==> config.mk <==
export PLATFORM = ihp-sg13g2
export DESIGN_NAME = decode_stage
export DESIGN_NICKNAME = d
export VERILOG_FILES = /design/src/rtl/Packets.sv /design/src/rtl/decode_stage_insn_decoder.sv /design/src/rtl/decode_stage.sv
export SDC_FILE = /design/constraint.sdc
export NUM_CORES = 1
export LEC_CHECK = 0
export BUFFER_PORTS_ARGS = -buffer_cell sg13g2_buf_2
export CAP_MARGIN = 25
export CORE_MARGIN = 18
export CORE_UTILIZATION = 53
export CTS_BUF_LIST = sg13g2_buf_4 sg13g2_buf_8 sg13g2_buf_16
export DETAILED_ROUTE_END_ITERATION = 6
export HOLD_SLACK_MARGIN = 0.02
export PLACE_DENSITY = 0.82
export SYNTH_ARGS = -nofsm -noshare
export SYNTH_HDL_FRONTEND = slang
export SYNTH_SLANG_ARGS = --single-unit
==> constraint.sdc <==
create_clock -name clk -period 5 [get_ports clk]
set_input_delay 0.5 -clock clk [delete_from_list [all_inputs] [get_ports clk]]
set_output_delay 0.5 -clock clk [all_outputs]
set_load 0.01 [all_outputs]
==> src/rtl/Packets.sv <==
// Shared decode types: op classes, opcode constants, decoded op bundle
// and the skid-buffer occupancy states.
package Packets;

  localparam logic [7:0] OP_NOP    = 8'h00;
  localparam logic [7:0] OP_ADD    = 8'h01;
  localparam logic [7:0] OP_SUB    = 8'h02;
  localparam logic [7:0] OP_LOAD   = 8'h10;
  localparam logic [7:0] OP_STORE  = 8'h11;
  localparam logic [7:0] OP_BRANCH = 8'h20;
  localparam logic [7:0] OP_JUMP   = 8'h21;
  localparam logic [7:0] OP_HALT   = 8'hFF;

  typedef enum logic [2:0] {
    CLS_ALU     = 3'd0,
    CLS_MEM     = 3'd1,
    CLS_BR      = 3'd2,
    CLS_HALT    = 3'd3,
    CLS_ILLEGAL = 3'd4
  } cls_e;

  typedef enum logic [1:0] {
    ST_EMPTY = 2'd0,
    ST_ONE   = 2'd1,
    ST_TWO   = 2'd2
  } occ_e;

  typedef struct packed {
    logic [63:0] pc;
    logic [7:0]  opcode;
    cls_e        cls;
    logic [3:0]  dst;
    logic [3:0]  src1;
    logic [3:0]  src2;
    logic [63:0] imm;
    logic [7:0]  core;
  } decoded_op_t;

  function automatic cls_e op_class(
    input logic [7:0] op
  );
    cls_e c;
    c = CLS_ILLEGAL;
    unique case (1'b1)
      op == OP_NOP,
      op == OP_ADD,
      op == OP_SUB:    c = CLS_ALU;
      op == OP_LOAD,
      op == OP_STORE:  c = CLS_MEM;
      op == OP_BRANCH,
      op == OP_JUMP:   c = CLS_BR;
      op == OP_HALT:   c = CLS_HALT;
      default:         c = CLS_ILLEGAL;
    endcase
    return c;
  endfunction

endpackage

==> src/rtl/decode_stage_insn_decoder.sv <==
// Pure combinational field split of a raw instruction word.
// Unknown opcodes are tagged ILLEGAL and passed through.
module insn_decoder
  import Packets::*;
(
  input  logic [31:0]  insn,
  input  logic [63:0]  pc,
  input  logic [7:0]   core_id,
  output decoded_op_t  op
);

  always_comb begin
    op        = '0;
    op.pc     = pc;
    op.opcode = insn[31:24];
    op.cls    = op_class(insn[31:24]);
    op.dst    = insn[23:20];
    op.src1   = insn[19:16];
    op.src2   = insn[15:12];
    op.imm    = {{52{insn[11]}}, insn[11:0]};
    op.core   = core_id;
  end

endmodule

==> src/rtl/decode_stage.sv <==
// Decode stage: insn_decoder feeding a 2-entry skid buffer with halt.
// Define DECODE_STATS_EN to add decoded/stall counters.
module decode_stage
  import Packets::*;
#(
  parameter int unsigned core_id = 0
) (
  input  logic         clk,
  input  logic         rst,
  input  logic         in_valid,
  input  logic [31:0]  in_insn,
  input  logic [63:0]  in_pc,
  output logic         in_ready,
  input  logic         flush,
  output logic         out_valid,
  input  logic         out_ready,
  output decoded_op_t  out_op,
  output logic         halted
`ifdef DECODE_STATS_EN
  ,
  output logic [31:0]  stat_decoded,
  output logic [31:0]  stat_stall_cycles
`endif
);

  localparam logic [7:0] CoreId = 8'(core_id);

  occ_e        state;
  occ_e        state_nxt;
  decoded_op_t dec;
  decoded_op_t buf0;
  decoded_op_t buf1;
  logic        in_xfer;
  logic        out_xfer;

  insn_decoder u_dec (
    .insn    (in_insn),
    .pc      (in_pc),
    .core_id (CoreId),
    .op      (dec)
  );

  assign in_xfer  = in_valid & in_ready;
  assign out_xfer = out_valid & out_ready;
  assign out_op   = buf0;

  always_ff @(posedge clk or posedge rst) begin
    if (rst) state <= ST_EMPTY;
    else     state <= state_nxt;
  end

  always_comb begin
    state_nxt = state;
    if (flush) begin
      state_nxt = ST_EMPTY;
    end else begin
      unique case (state)
        ST_EMPTY: if (in_xfer) state_nxt = ST_ONE;
        ST_ONE: begin
          if (in_xfer && !out_xfer)      state_nxt = ST_TWO;
          else if (out_xfer && !in_xfer) state_nxt = ST_EMPTY;
        end
        ST_TWO: if (out_xfer) state_nxt = ST_ONE;
        default: state_nxt = ST_EMPTY;
      endcase
    end
  end

  // rst gates in_ready so nothing is offered while reset is held
  always_comb begin
    out_valid = (state != ST_EMPTY);
    in_ready  = (state != ST_TWO) && !halted && !flush && !rst;
  end

  always_ff @(posedge clk or posedge rst) begin
    if (rst) begin
      buf0 <= '0;
      buf1 <= '0;
    end else if (!flush) begin
      unique case (state)
        ST_EMPTY: if (in_xfer) buf0 <= dec;
        ST_ONE: begin
          if (in_xfer && out_xfer) buf0 <= dec;
          else if (in_xfer)        buf1 <= dec;
        end
        ST_TWO: if (out_xfer) buf0 <= buf1;
        default: ;
      endcase
    end
  end

  always_ff @(posedge clk or posedge rst) begin
    if (rst)                                halted <= 1'b0;
    else if (flush)                         halted <= 1'b0;
    else if (in_xfer && dec.cls == CLS_HALT) halted <= 1'b1;
  end

`ifdef DECODE_STATS_EN
  always_ff @(posedge clk or posedge rst) begin
    if (rst) begin
      stat_decoded      <= '0;
      stat_stall_cycles <= '0;
    end else begin
      if (in_xfer)
        stat_decoded <= stat_decoded + 32'd1;
      if (out_valid && !out_ready)
        stat_stall_cycles <= stat_stall_cycles + 32'd1;
    end
  end
`endif

endmodule

==> flow_summary_export.csv, run 1 <==
group,metric,value,unit
outcome,status,"finished clean",
cells_and_area,fin_nets,1031,
worst_hold_path,hold_class,"register to register",
routing,ant_nets,0,
floorplan,dieArea,45400,µm²
synth,ys_seq_area_share,59.3,%
placement,place.gp.congestion,0.569,
power,pwr_density_cell,234,nW/µm²
critical_path,r2r_start,"halted",
floorplan,ios,263,
sta,rsz0062_at_grt,"no",
placement,placed_area,18600,µm²
synth,netlist.top_cell.by_area,"dfrbpq_1",
clocking,hold_buffers,0,
grt,antenna_found_initial,0,
clocking,cts_setup_buffers,0,
clocking,cts.sinks,201,
clocking,cts_resized,0,
sta,final_max_slew_viol_count,0,
routing,routed_wl,29700,µm
job,drv_cap,0,
synth,synth_area_leaders,"dfrbpq_1 59%, mux2_1 30%, buf_1 3.0%, buf_8 1.4%, mux2_2 1.1%",
sta,period_needed,2.23,ns
clocking,clockBufferDepth,3,
routing,drt_iter0_markers,197,
power,p_leak,0.845,µW
critical_path,path_class,"input pin to register",
synth,synth_ff_type,"dfrbpq_1",
sta,fin_ws,2.77,ns
sta,fin_tns_setup,0,ns
grt,gr-total-overflow,0,
floorplan,rows,46,
cells_and_area,areaGrowthSynthToFinish,20.7,%
grt,track_usage,8.55,%
synth,syn_area_per_cell,25.8,µm²
floorplan,core,30700,µm²
synth,synth_cells,644,
floorplan,nWellTaps,0,
critical_path,worstReg2RegEnd,"out_op[123]",
sta,drv_fanout,0,
synth,synth_most_common_cell,"mux2_1",
critical_path,crit_fanout,8,
sta,fin_crit_sh,44.6,%
sta,worstMarginPinSlew,0.393,ns
cells_and_area,n_fill_cell,1348,
sta,relSlewSlack,84.3,%
clocking,h-tree-depth,2,
critical_path,cp_data_required_time,5.18,ns
cells_and_area,drive_gt1_share,32.6,%
placement,portBuffers,254,
sta,final-hold-violation-count,0,
critical_path,reg2reg_slack,2.83,ns
clocking,cts_tree,"done",
critical_path,worstPathArrival,2.41,ns
routing,wl_per_cell,31.9,µm
synth,yosys-top-cells-count,"279 x mux2_1, 201 x dfrbpq_1, 68 x buf_1",
routing,dr.pass1.iters,4,
power,ir_drop,0.00299,V
synth,synth_seq_cells,201,
cells_and_area,antenna_cells,0,
clocking,clk_latency,0.30,ns
routing,num_vias,5500,
cells_and_area,fin_area,20000,µm²
synth,yosys_warnings,1,
synth,ys_types,25,
floorplan,die_w,213,µm
sta,setup_viol,0,
placement,place_hpwl,23500,µm
clocking,path_clk_slew,0.03,ns
grt,grt_max_degree,9,
power,power.total,4700,µW
sta,clock-skew-final,0.00820,ns
critical_path,r2r_cells,9,
sta,max_freq,448,MHz
synth,yosysTopAreaCellShare,59.3,%
grt,grt_pass1_wl,45200,µm
routing,viasPerCell,5.90,
placement,dp_slack,2.44,ns
clocking,clockRootBuffer,"buf_8",
routing,drc,0,
floorplan,die_y,213,µm
synth,netlist_area,16600,µm²
clocking,numCtsBuffers,31,
floorplan,start_util,54.1,%
grt,grt_pass1_vias,6187,
critical_path,cp-startpoint,"rst",
critical_path,cp-endpoint,"out_op[123]",
critical_path,end_kind,"register",
critical_path,crit_path_start_kind,"input pin",
cells_and_area,finalCoreUtilization,65.3,%
[kinds of logic (layout without fill, tap and decap cells)]
family | count (synthesis) | in the layout | synth area share (%)
mux | 288 | 288 | 31.6
flops | 201 | 201 | 59.3
buf+inv | 100 | 381 | 6.14
simple gates | 35 | 35 | 1.89
compound gates | 19 | 19 | 1.07
other cells | 1 | 8 | 0.0437
[state kept, by name, indices dropped and copies added, names as in the netlist]
name	cells
buf1	99
halted	1
out_op	99
state	2
[layout make-up]
class / count / area (µm²) / share of cell area, %
Clock buffer: 34 / 1430 / 7.15
Timing Repair Buffer: 342 / 2950 / 14.7
Tie cell: 8 / 58.1 / 0.290
Clock inverter: 1 / 5.44 / 0.0272
Inverter: 4 / 21.8 / 0.109
Multi-Input combinational cell: 342 / 5730 / 28.6
Sequential cell: 201 / 9850 / 49.1
[critical path, cell delays in order]
cell and delay, ns:
buf_2 0.06, or2_2 0.14, nor3_2 0.15, a21oi_2 0.07, o21ai_1 0.34, buf_1 0.25, buf_1 0.21, buf_1 0.23
buf_1 0.24, mux2_1 0.20
[report_power, final]
group          switching, µW  internal (µW)  total [µW]
clock                    448            911        1360
sequential               114           2600        2720
combinational            262            358         619
total                    824           3870        4700
[metal layers]
metal / track usage [%] / wire [µm] / up-vias
Metal1: - / - / 2954
Metal2: 21.6 / 16600 / 2511
Metal3: 13.4 / 12900 / 35
Metal4: 0.0390 / 223 / 0
Metal5: 0 / 0 / -
[worst min path at each step]
stage	from	end	slack (ns)	cells past startpoint
after floorplan	buf1[86]	buf1[86]	0.26	2
after global placement	buf1[86]	buf1[86]	0.27	2
after detailed placement	buf1[86]	buf1[86]	0.28	2
after CTS	buf1[86]	buf1[86]	0.29	2
after global routing	buf1[92]	buf1[92]	0.30	2
final	buf1[86]	buf1[86]	0.28	2
[per-stage QoR]
step	hold WS, ns	std cells
floorplan	0.263	651
global placement	0.272	897
detailed placement	0.279	897
CTS	0.286	932
global route	0.300	932
finish	0.284	932
[placed cells by master (no fill, tap or decap), drive strengths merged]
master / synthesis / layout
nand2b: 3 / 3
nor3: 5 / 5
nand4: 2 / 2
nand3b: 1 / 1
tielo: 1 / 8
nor4: 1 / 1
buf: 96 / 376
dfrbpq: 201 / 201
o21ai: 10 / 10
nand2: 8 / 8
nor2b: 3 / 3
a21oi: 9 / 9
nor2: 6 / 6
or2: 5 / 5
inv: 4 / 5
mux2: 288 / 288
nand3: 1 / 1
Power figures use the tool's default switching activity.
==> run 2, diff against run 1 <==
--- a/config.mk
+++ b/config.mk
@@ -8,11 +8,11 @@
 export BUFFER_PORTS_ARGS = -buffer_cell sg13g2_buf_2
 export CAP_MARGIN = 25
 export CORE_MARGIN = 18
-export CORE_UTILIZATION = 53
+export CORE_UTILIZATION = 48
 export CTS_BUF_LIST = sg13g2_buf_4 sg13g2_buf_8 sg13g2_buf_16
 export DETAILED_ROUTE_END_ITERATION = 6
 export HOLD_SLACK_MARGIN = 0.02
-export PLACE_DENSITY = 0.82
+export PLACE_DENSITY = 0.78
 export SYNTH_ARGS = -nofsm -noshare
 export SYNTH_HDL_FRONTEND = slang
 export SYNTH_SLANG_ARGS = --single-unit
==> constraint.sdc (replaced) <==
create_clock -name clk -period 1.8 [get_ports clk]
set_input_delay 0.18 -clock clk [delete_from_list [all_inputs] [get_ports clk]]
set_output_delay 0.18 -clock clk [all_outputs]
set_load 0.01 [all_outputs]
==> run 2 against run 1 <==
  * Clock-buffer cell count did not move
  * Critical path type is now register to register
  * Final area rose by 0.86%
  * Critical path depth is 3 lower
  * Final cell count rose by 1.2%
==> flow_summary_export.csv, run 2 (same netlist as run 1, synthesis figures left out) <==
group,metric,value,unit
floorplan,die_y,222,µm
clocking,clockRootBuffer,"buf_8",
worst_hold_path,hold_class,"input pin to register",
floorplan,die_w,222,µm
cells_and_area,mostFrequentLayoutCells,"279 x mux2_1, 264 x buf_2, 201 x dfrbpq_1",
power,p_leak,1.01,µW
sta,setup_viol,0,
power,p_int,10800,µW
grt,grt_pass1_wl,43800,µm
sta,fin_tns_setup,0,ns
floorplan,rows,48,
floorplan,dieArea,49300,µm²
placement,portBuffers,254,
sta,drv_fanout,0,
clocking,path_clk_slew,0.03,ns
grt,grt_pass1_vias,6097,
critical_path,end_kind,"register",
job,drv_cap,0,
sta,period_needed,1.46,ns
grt,antenna_found_initial,0,
sta,relSlewSlack,86.7,%
routing,route.layer.metal2.wl,16600,µm
placement,place_hpwl,23800,µm
clocking,hold_buffers,0,
critical_path,crit_path_start_kind,"register",
sta,worstMarginPinSlew,0.332,ns
sta,final_max_slew_viol_count,0,
floorplan,nWellTaps,0,
power,switching_share,17.5,%
power,pwr_density_cell,646,nW/µm²
clocking,cts_setup_buffers,0,
sta,fin_crit_sh,81.2,%
routing,wl_metal3,13000,µm
cells_and_area,finalCoreUtilization,60.0,%
clocking,clk_latency,0.30,ns
placement,placed_area,18800,µm²
critical_path,crit_fanout,8,
sta,clock-skew-final,0.00697,ns
routing,routed_wl,29800,µm
sta,max_freq,684,MHz
power,clockPowerShare,29.0,%
power,switching_power,2280,µW
cells_and_area,antenna_cells,0,
clocking,cts_tree,"done",
clocking,cts_resized,0,
routing,num_vias,5408,
routing,dr.pass1.iters,4,
routing,wl_metal4,199,µm
cells_and_area,fin_nets,1042,
floorplan,core,33700,µm²
placement,place.gp.congestion,0.547,
floorplan,ios,263,
cells_and_area,areaGrowthSynthToFinish,21.7,%
cells_and_area,fin_area,20200,µm²
outcome,status,"finished clean",
routing,wl_per_cell,31.6,µm
routing,drc,0,
clocking,clockBufferDepth,3,
floorplan,start_util,49.3,%
critical_path,cp_data_required_time,1.97,ns
grt,track_usage,7.71,%
sta,rsz0062_at_grt,"no",
critical_path,path_class,"register to register",
routing,drt_iter0_markers,137,
sta,final-hold-violation-count,0,
grt,grt_max_degree,9,
sta,hold_ws,0.0803,ns
clocking,cts.sinks,201,
cells_and_area,drive_gt1_share,33.7,%
clocking,h-tree-depth,2,
power,pwr-share-comb,13.2,%
clocking,numCtsBuffers,31,
routing,viasPerCell,5.73,
power,ir_drop,0.00855,V
routing,ant_nets,0,
grt,gr-total-overflow,0,
power,sequentialPowerShare,57.8,%
critical_path,worstPathArrival,1.63,ns
cells_and_area,layout_commonest_cell,"mux2_1",
run 2: cell types whose count changed in the layout (fill, tap and decap cells not counted), sizes merged:
| cell | before | now |
|---|---|---|
| buf | 376 | 386 |
| dlygate4sd3 | 0 | 1 |
run 2: per-stage QoR:
stage	instances	setup slack (ns)	total power, µW
6_report	943	0.338	13100
5_1_grt	943	0.168	13400
4_1_cts	942	0.269	13100
3_5_place_dp	907	0.225	9340
3_3_place_gp	907	0.250	9290
2_1_floorplan	651	0.530	8540
run 2: per-layer routing:
| layer | GRT usage [%] | vias to the layer above | share of wire [%] |
|---|---|---|---|
| Metal1 | - | 2962 | - |
| Metal2 | 19.4 | 2418 | 56 |
| Metal3 | 12.2 | 28 | 44 |
| Metal4 | 0 | 0 | 0.67 |
| Metal5 | 0 | - | 0 |
run 2: worst max-delay path: stages (launching register included):
cell	delay [ns]
dfrbpq_1	0.18
or2_2	0.15
nor3_2	0.14
a21oi_2	0.06
o21ai_1	0.17
buf_2	0.21
buf_1	0.23
mux2_1	0.20
run 2: path summary, 6_finish.rpt:
path	startpoint	end	slack, ns	depth (start not counted)
max	halted	out_op[129]	0.34	7
min	in_insn[11]	buf1[19]	0.08	2
max reg2reg	halted	out_op[129]	0.34	7
min reg2reg	buf1[92]	buf1[92]	0.28	2
max in group asynchronous	rst	out_op[135]	1.01	5
min in group asynchronous	rst	state[1]	0.22	3
run 2: final cells by class:
| class | count | area, µm² |
|---|---|---|
| fillers | 1632 | 13500 |
| flip-flops and latches | 201 | 9850 |
| multi-input cells | 342 | 5730 |
| repair buffers | 353 | 3110 |
| clock buffers | 34 | 1430 |
| tie cells | 8 | 58.1 |
| inverters | 4 | 27.2 |
| clock inverters | 1 | 5.44 |
run 2: power groups by stage:
stage          Clock (µW)  Combinational [µW]  Sequential [µW]
5_1_grt              3970                1850             7620
3_3_place_gp            0                1700             7590
2_1_floorplan           0                 905             7630
3_5_place_dp            0                1740             7600
6_report             3790                1720             7550
4_1_cts              3830                1740             7560
==> run 3, diff against run 2 <==
--- a/config.mk
+++ b/config.mk
@@ -5,14 +5,15 @@
 export SDC_FILE = /design/constraint.sdc
 export NUM_CORES = 1
 export LEC_CHECK = 0
+export ABC_AREA = 1
 export BUFFER_PORTS_ARGS = -buffer_cell sg13g2_buf_2
 export CAP_MARGIN = 25
 export CORE_MARGIN = 18
-export CORE_UTILIZATION = 48
+export CORE_UTILIZATION = 54
 export CTS_BUF_LIST = sg13g2_buf_4 sg13g2_buf_8 sg13g2_buf_16
 export DETAILED_ROUTE_END_ITERATION = 6
 export HOLD_SLACK_MARGIN = 0.02
-export PLACE_DENSITY = 0.78
+export PLACE_DENSITY = 0.83
 export SYNTH_ARGS = -nofsm -noshare
 export SYNTH_HDL_FRONTEND = slang
 export SYNTH_SLANG_ARGS = --single-unit
==> constraint.sdc (replaced) <==
create_clock -name clk -period 1.53 [get_ports clk]
set_input_delay 0.153 -clock clk [delete_from_list [all_inputs] [get_ports clk]]
set_output_delay 0.153 -clock clk [all_outputs]
set_load 0.01 [all_outputs]
==> run 3 against run 2 <==
  * Die area decreased by 7.9%
  * Global-route usage increased by 1.8 points
  * Largest cell class unchanged
  * Core utilization increased by 8.5 points
  * Synthesized area increased by 1.9%
  * Synthesized cell count increased by 67%
==> flow_summary_export.csv, run 3 <==
group,metric,value,unit
critical_path,worstPathArrival,1.60,ns
sta,drv_fanout,0,
floorplan,die_y,213,µm
worst_hold_path,holdPathStages,3,
synth,synth_seq_cells,201,
worst_hold_path,hold_class,"input pin to register",
floorplan,rows,46,
grt,antenna_found_initial,0,
sta,max_freq,695,MHz
critical_path,cp_data_required_time,1.69,ns
critical_path,crit_path_start_kind,"register",
synth,synth_ff_type,"dfrbpq_1",
floorplan,core,30700,µm²
power,power.total,19700,µW
routing,drc,0,
cells_and_area,areaGrowthSynthToFinish,24.3,%
synth,netlist_area,16900,µm²
clocking,numCtsBuffers,31,
critical_path,crit_fanout,8,
placement,portBuffers,254,
clocking,clockBufferDepth,3,
clocking,clockRootBuffer,"buf_8",
power,pwr_density_cell,938,nW/µm²
placement,place.gp.congestion,0.561,
critical_path,r2r_start,"state[0]",
critical_path,worstReg2RegEnd,"out_op[114]",
sta,hold_ws,0.0370,ns
sta,relSlewSlack,89.7,%
cells_and_area,drive_gt1_share,23.7,%
routing,wl_per_cell,23.5,µm
synth,synth_area_leaders,"dfrbpq_1 58%, o21ai_1 11%, nand2_1 9.0%, a21oi_1 5.4%, nor2_1 5.0%",
sta,fin_tns_setup,0,ns
grt,grt_pass1_vias,7772,
floorplan,nWellTaps,0,
synth,synth_most_common_cell,"nand2_1",
floorplan,start_util,55.1,%
floorplan,ios,263,
critical_path,reg2reg_slack,0.09,ns
critical_path,end_kind,"register",
cells_and_area,mostFrequentLayoutCells,"280 x buf_2, 208 x nand2_1, 201 x dfrbpq_1",
grt,track_usage,9.52,%
sta,fin_crit_sh,94.1,%
clocking,h-tree-depth,2,
synth,syn_area_per_cell,15.7,µm²
cells_and_area,fin_nets,1519,
clocking,cts.sinks,201,
cells_and_area,antenna_cells,0,
sta,period_needed,1.44,ns
synth,netlist.top_cell.by_area,"dfrbpq_1",
sta,final-hold-violation-count,0,
routing,drt_iter0_markers,422,
critical_path,r2r_cells,9,
routing,routed_wl,33300,µm
grt,gr-total-overflow,0,
floorplan,die_w,213,µm
grt,grt_pass1_wl,51500,µm
placement,place_hpwl,26600,µm
cells_and_area,layout_commonest_cell,"buf_2",
synth,yosys-top-cells-count,"209 x nand2_1, 201 x dfrbpq_1, 196 x o21ai_1",
sta,setup_viol,0,
critical_path,path_class,"register to register",
cells_and_area,instances_no_fill,1420,
synth,yosys_warnings,1,
grt,grt_max_degree,9,
synth,yosysTopAreaCellShare,58.2,%
routing,ant_nets,0,
placement,post-place-cells,1374,
power,p_leak,0.768,µW
routing,num_vias,7955,
sta,clock-skew-final,0.00668,ns
synth,ys_seq_area_share,58.2,%
outcome,status,"finished clean",
sta,final_max_slew_viol_count,0,
synth,synth_cells,1075,
power,ir_drop,0.0235,V
synth,ys_types,18,
worst_hold_path,hold_start,"in_pc[59]",
cells_and_area,finalCoreUtilization,68.5,%
floorplan,dieArea,45400,µm²
routing,dr.pass1.iters,4,
worst_hold_path,min_to,"buf1[154]",
sta,worstMarginPinSlew,0.258,ns
clocking,path_clk_slew,0.03,ns
job,drv_cap,0,
routing,viasPerCell,5.60,
clocking,cts_tree,"done",
clocking,clk_latency,0.30,ns
==> run 3: report_power, final <==
group | switching (µW) | internal [µW] | total [µW]
Sequential | 837 | 10400 | 11200
Clock | 1500 | 2980 | 4470
Combinational | 2190 | 1860 | 4050
Total | 4520 | 15200 | 19700
==> run 3: stage by stage <==
step | cell area (µm²) | setup WS, ns
floorplan | 17000 | 0.287
global placement | 19400 | 0.132
detailed placement | 19400 | -0.116
CTS | 21000 | 0.00734
global route | 21000 | -0.0236
finish | 21000 | 0.0905
==> run 3: cell type report <==
class	count	area, µm²
Clock inverter	1	5.44
Multi-Input combinational cell	638	5220
Fill cell	1452	9680
Sequential cell	201	9850
Inverter	109	602
Timing Repair Buffer	429	3870
Clock buffer	34	1430
Tie cell	8	58.1
==> run 3: cell families after synthesis <==
family	count (synthesis)	share of synthesized area, %
other	1	0.0429
AND/OR/NAND/NOR	341	14.9
buffers and inverters	235	10.9
flip-flops	201	58.2
AO/OA/AOI/OAI	297	15.9
==> run 3: timing repair <==
action | 4_1_cts | 5_1_grt
setup endpoints to repair | 7 | 70
hold buffers | 7 | 1
setup buffers | 0 | 3
pin swaps | 1 | 3
endpoints found under the hold margin | 7 | 1
resized for setup | 2 | 9
==> run 3: worst max-delay path: stages (launching register included) <==
cell      delay (ns)
dfrbpq_1        0.25
inv_2           0.06
nand2_2         0.06
nand3_1         0.16
o21ai_1         0.17
nand2_1         0.12
buf_4           0.14
buf_2           0.12
buf_1           0.13
o21ai_1         0.11
==> run 3: worst max path at each step <==
stage	endpoint	slack [ns]	start	depth (start not counted)
4_1_cts	buf1[108]	0.007	state[0]	10
3_5_place_dp	buf1[114]	-0.12	flush	10
2_1_floorplan	buf1[100]	0.29	rst	1
5_1_grt	out_op[119]	-0.02	state[0]	9
3_3_place_gp	out_op[124]	0.13	state[0]	9
6_report	out_op[114]	0.09	state[0]	9
==> run 3: metal layers <==
| metal | up-vias | track usage, % | wire, µm |
|---|---|---|---|
| Metal5 | - | 0 | 0 |
| Metal4 | 0 | 0 | 612 |
| Metal3 | 146 | 14.6 | 14100 |
| Metal2 | 3579 | 24.6 | 18600 |
| Metal1 | 4230 | - | - |
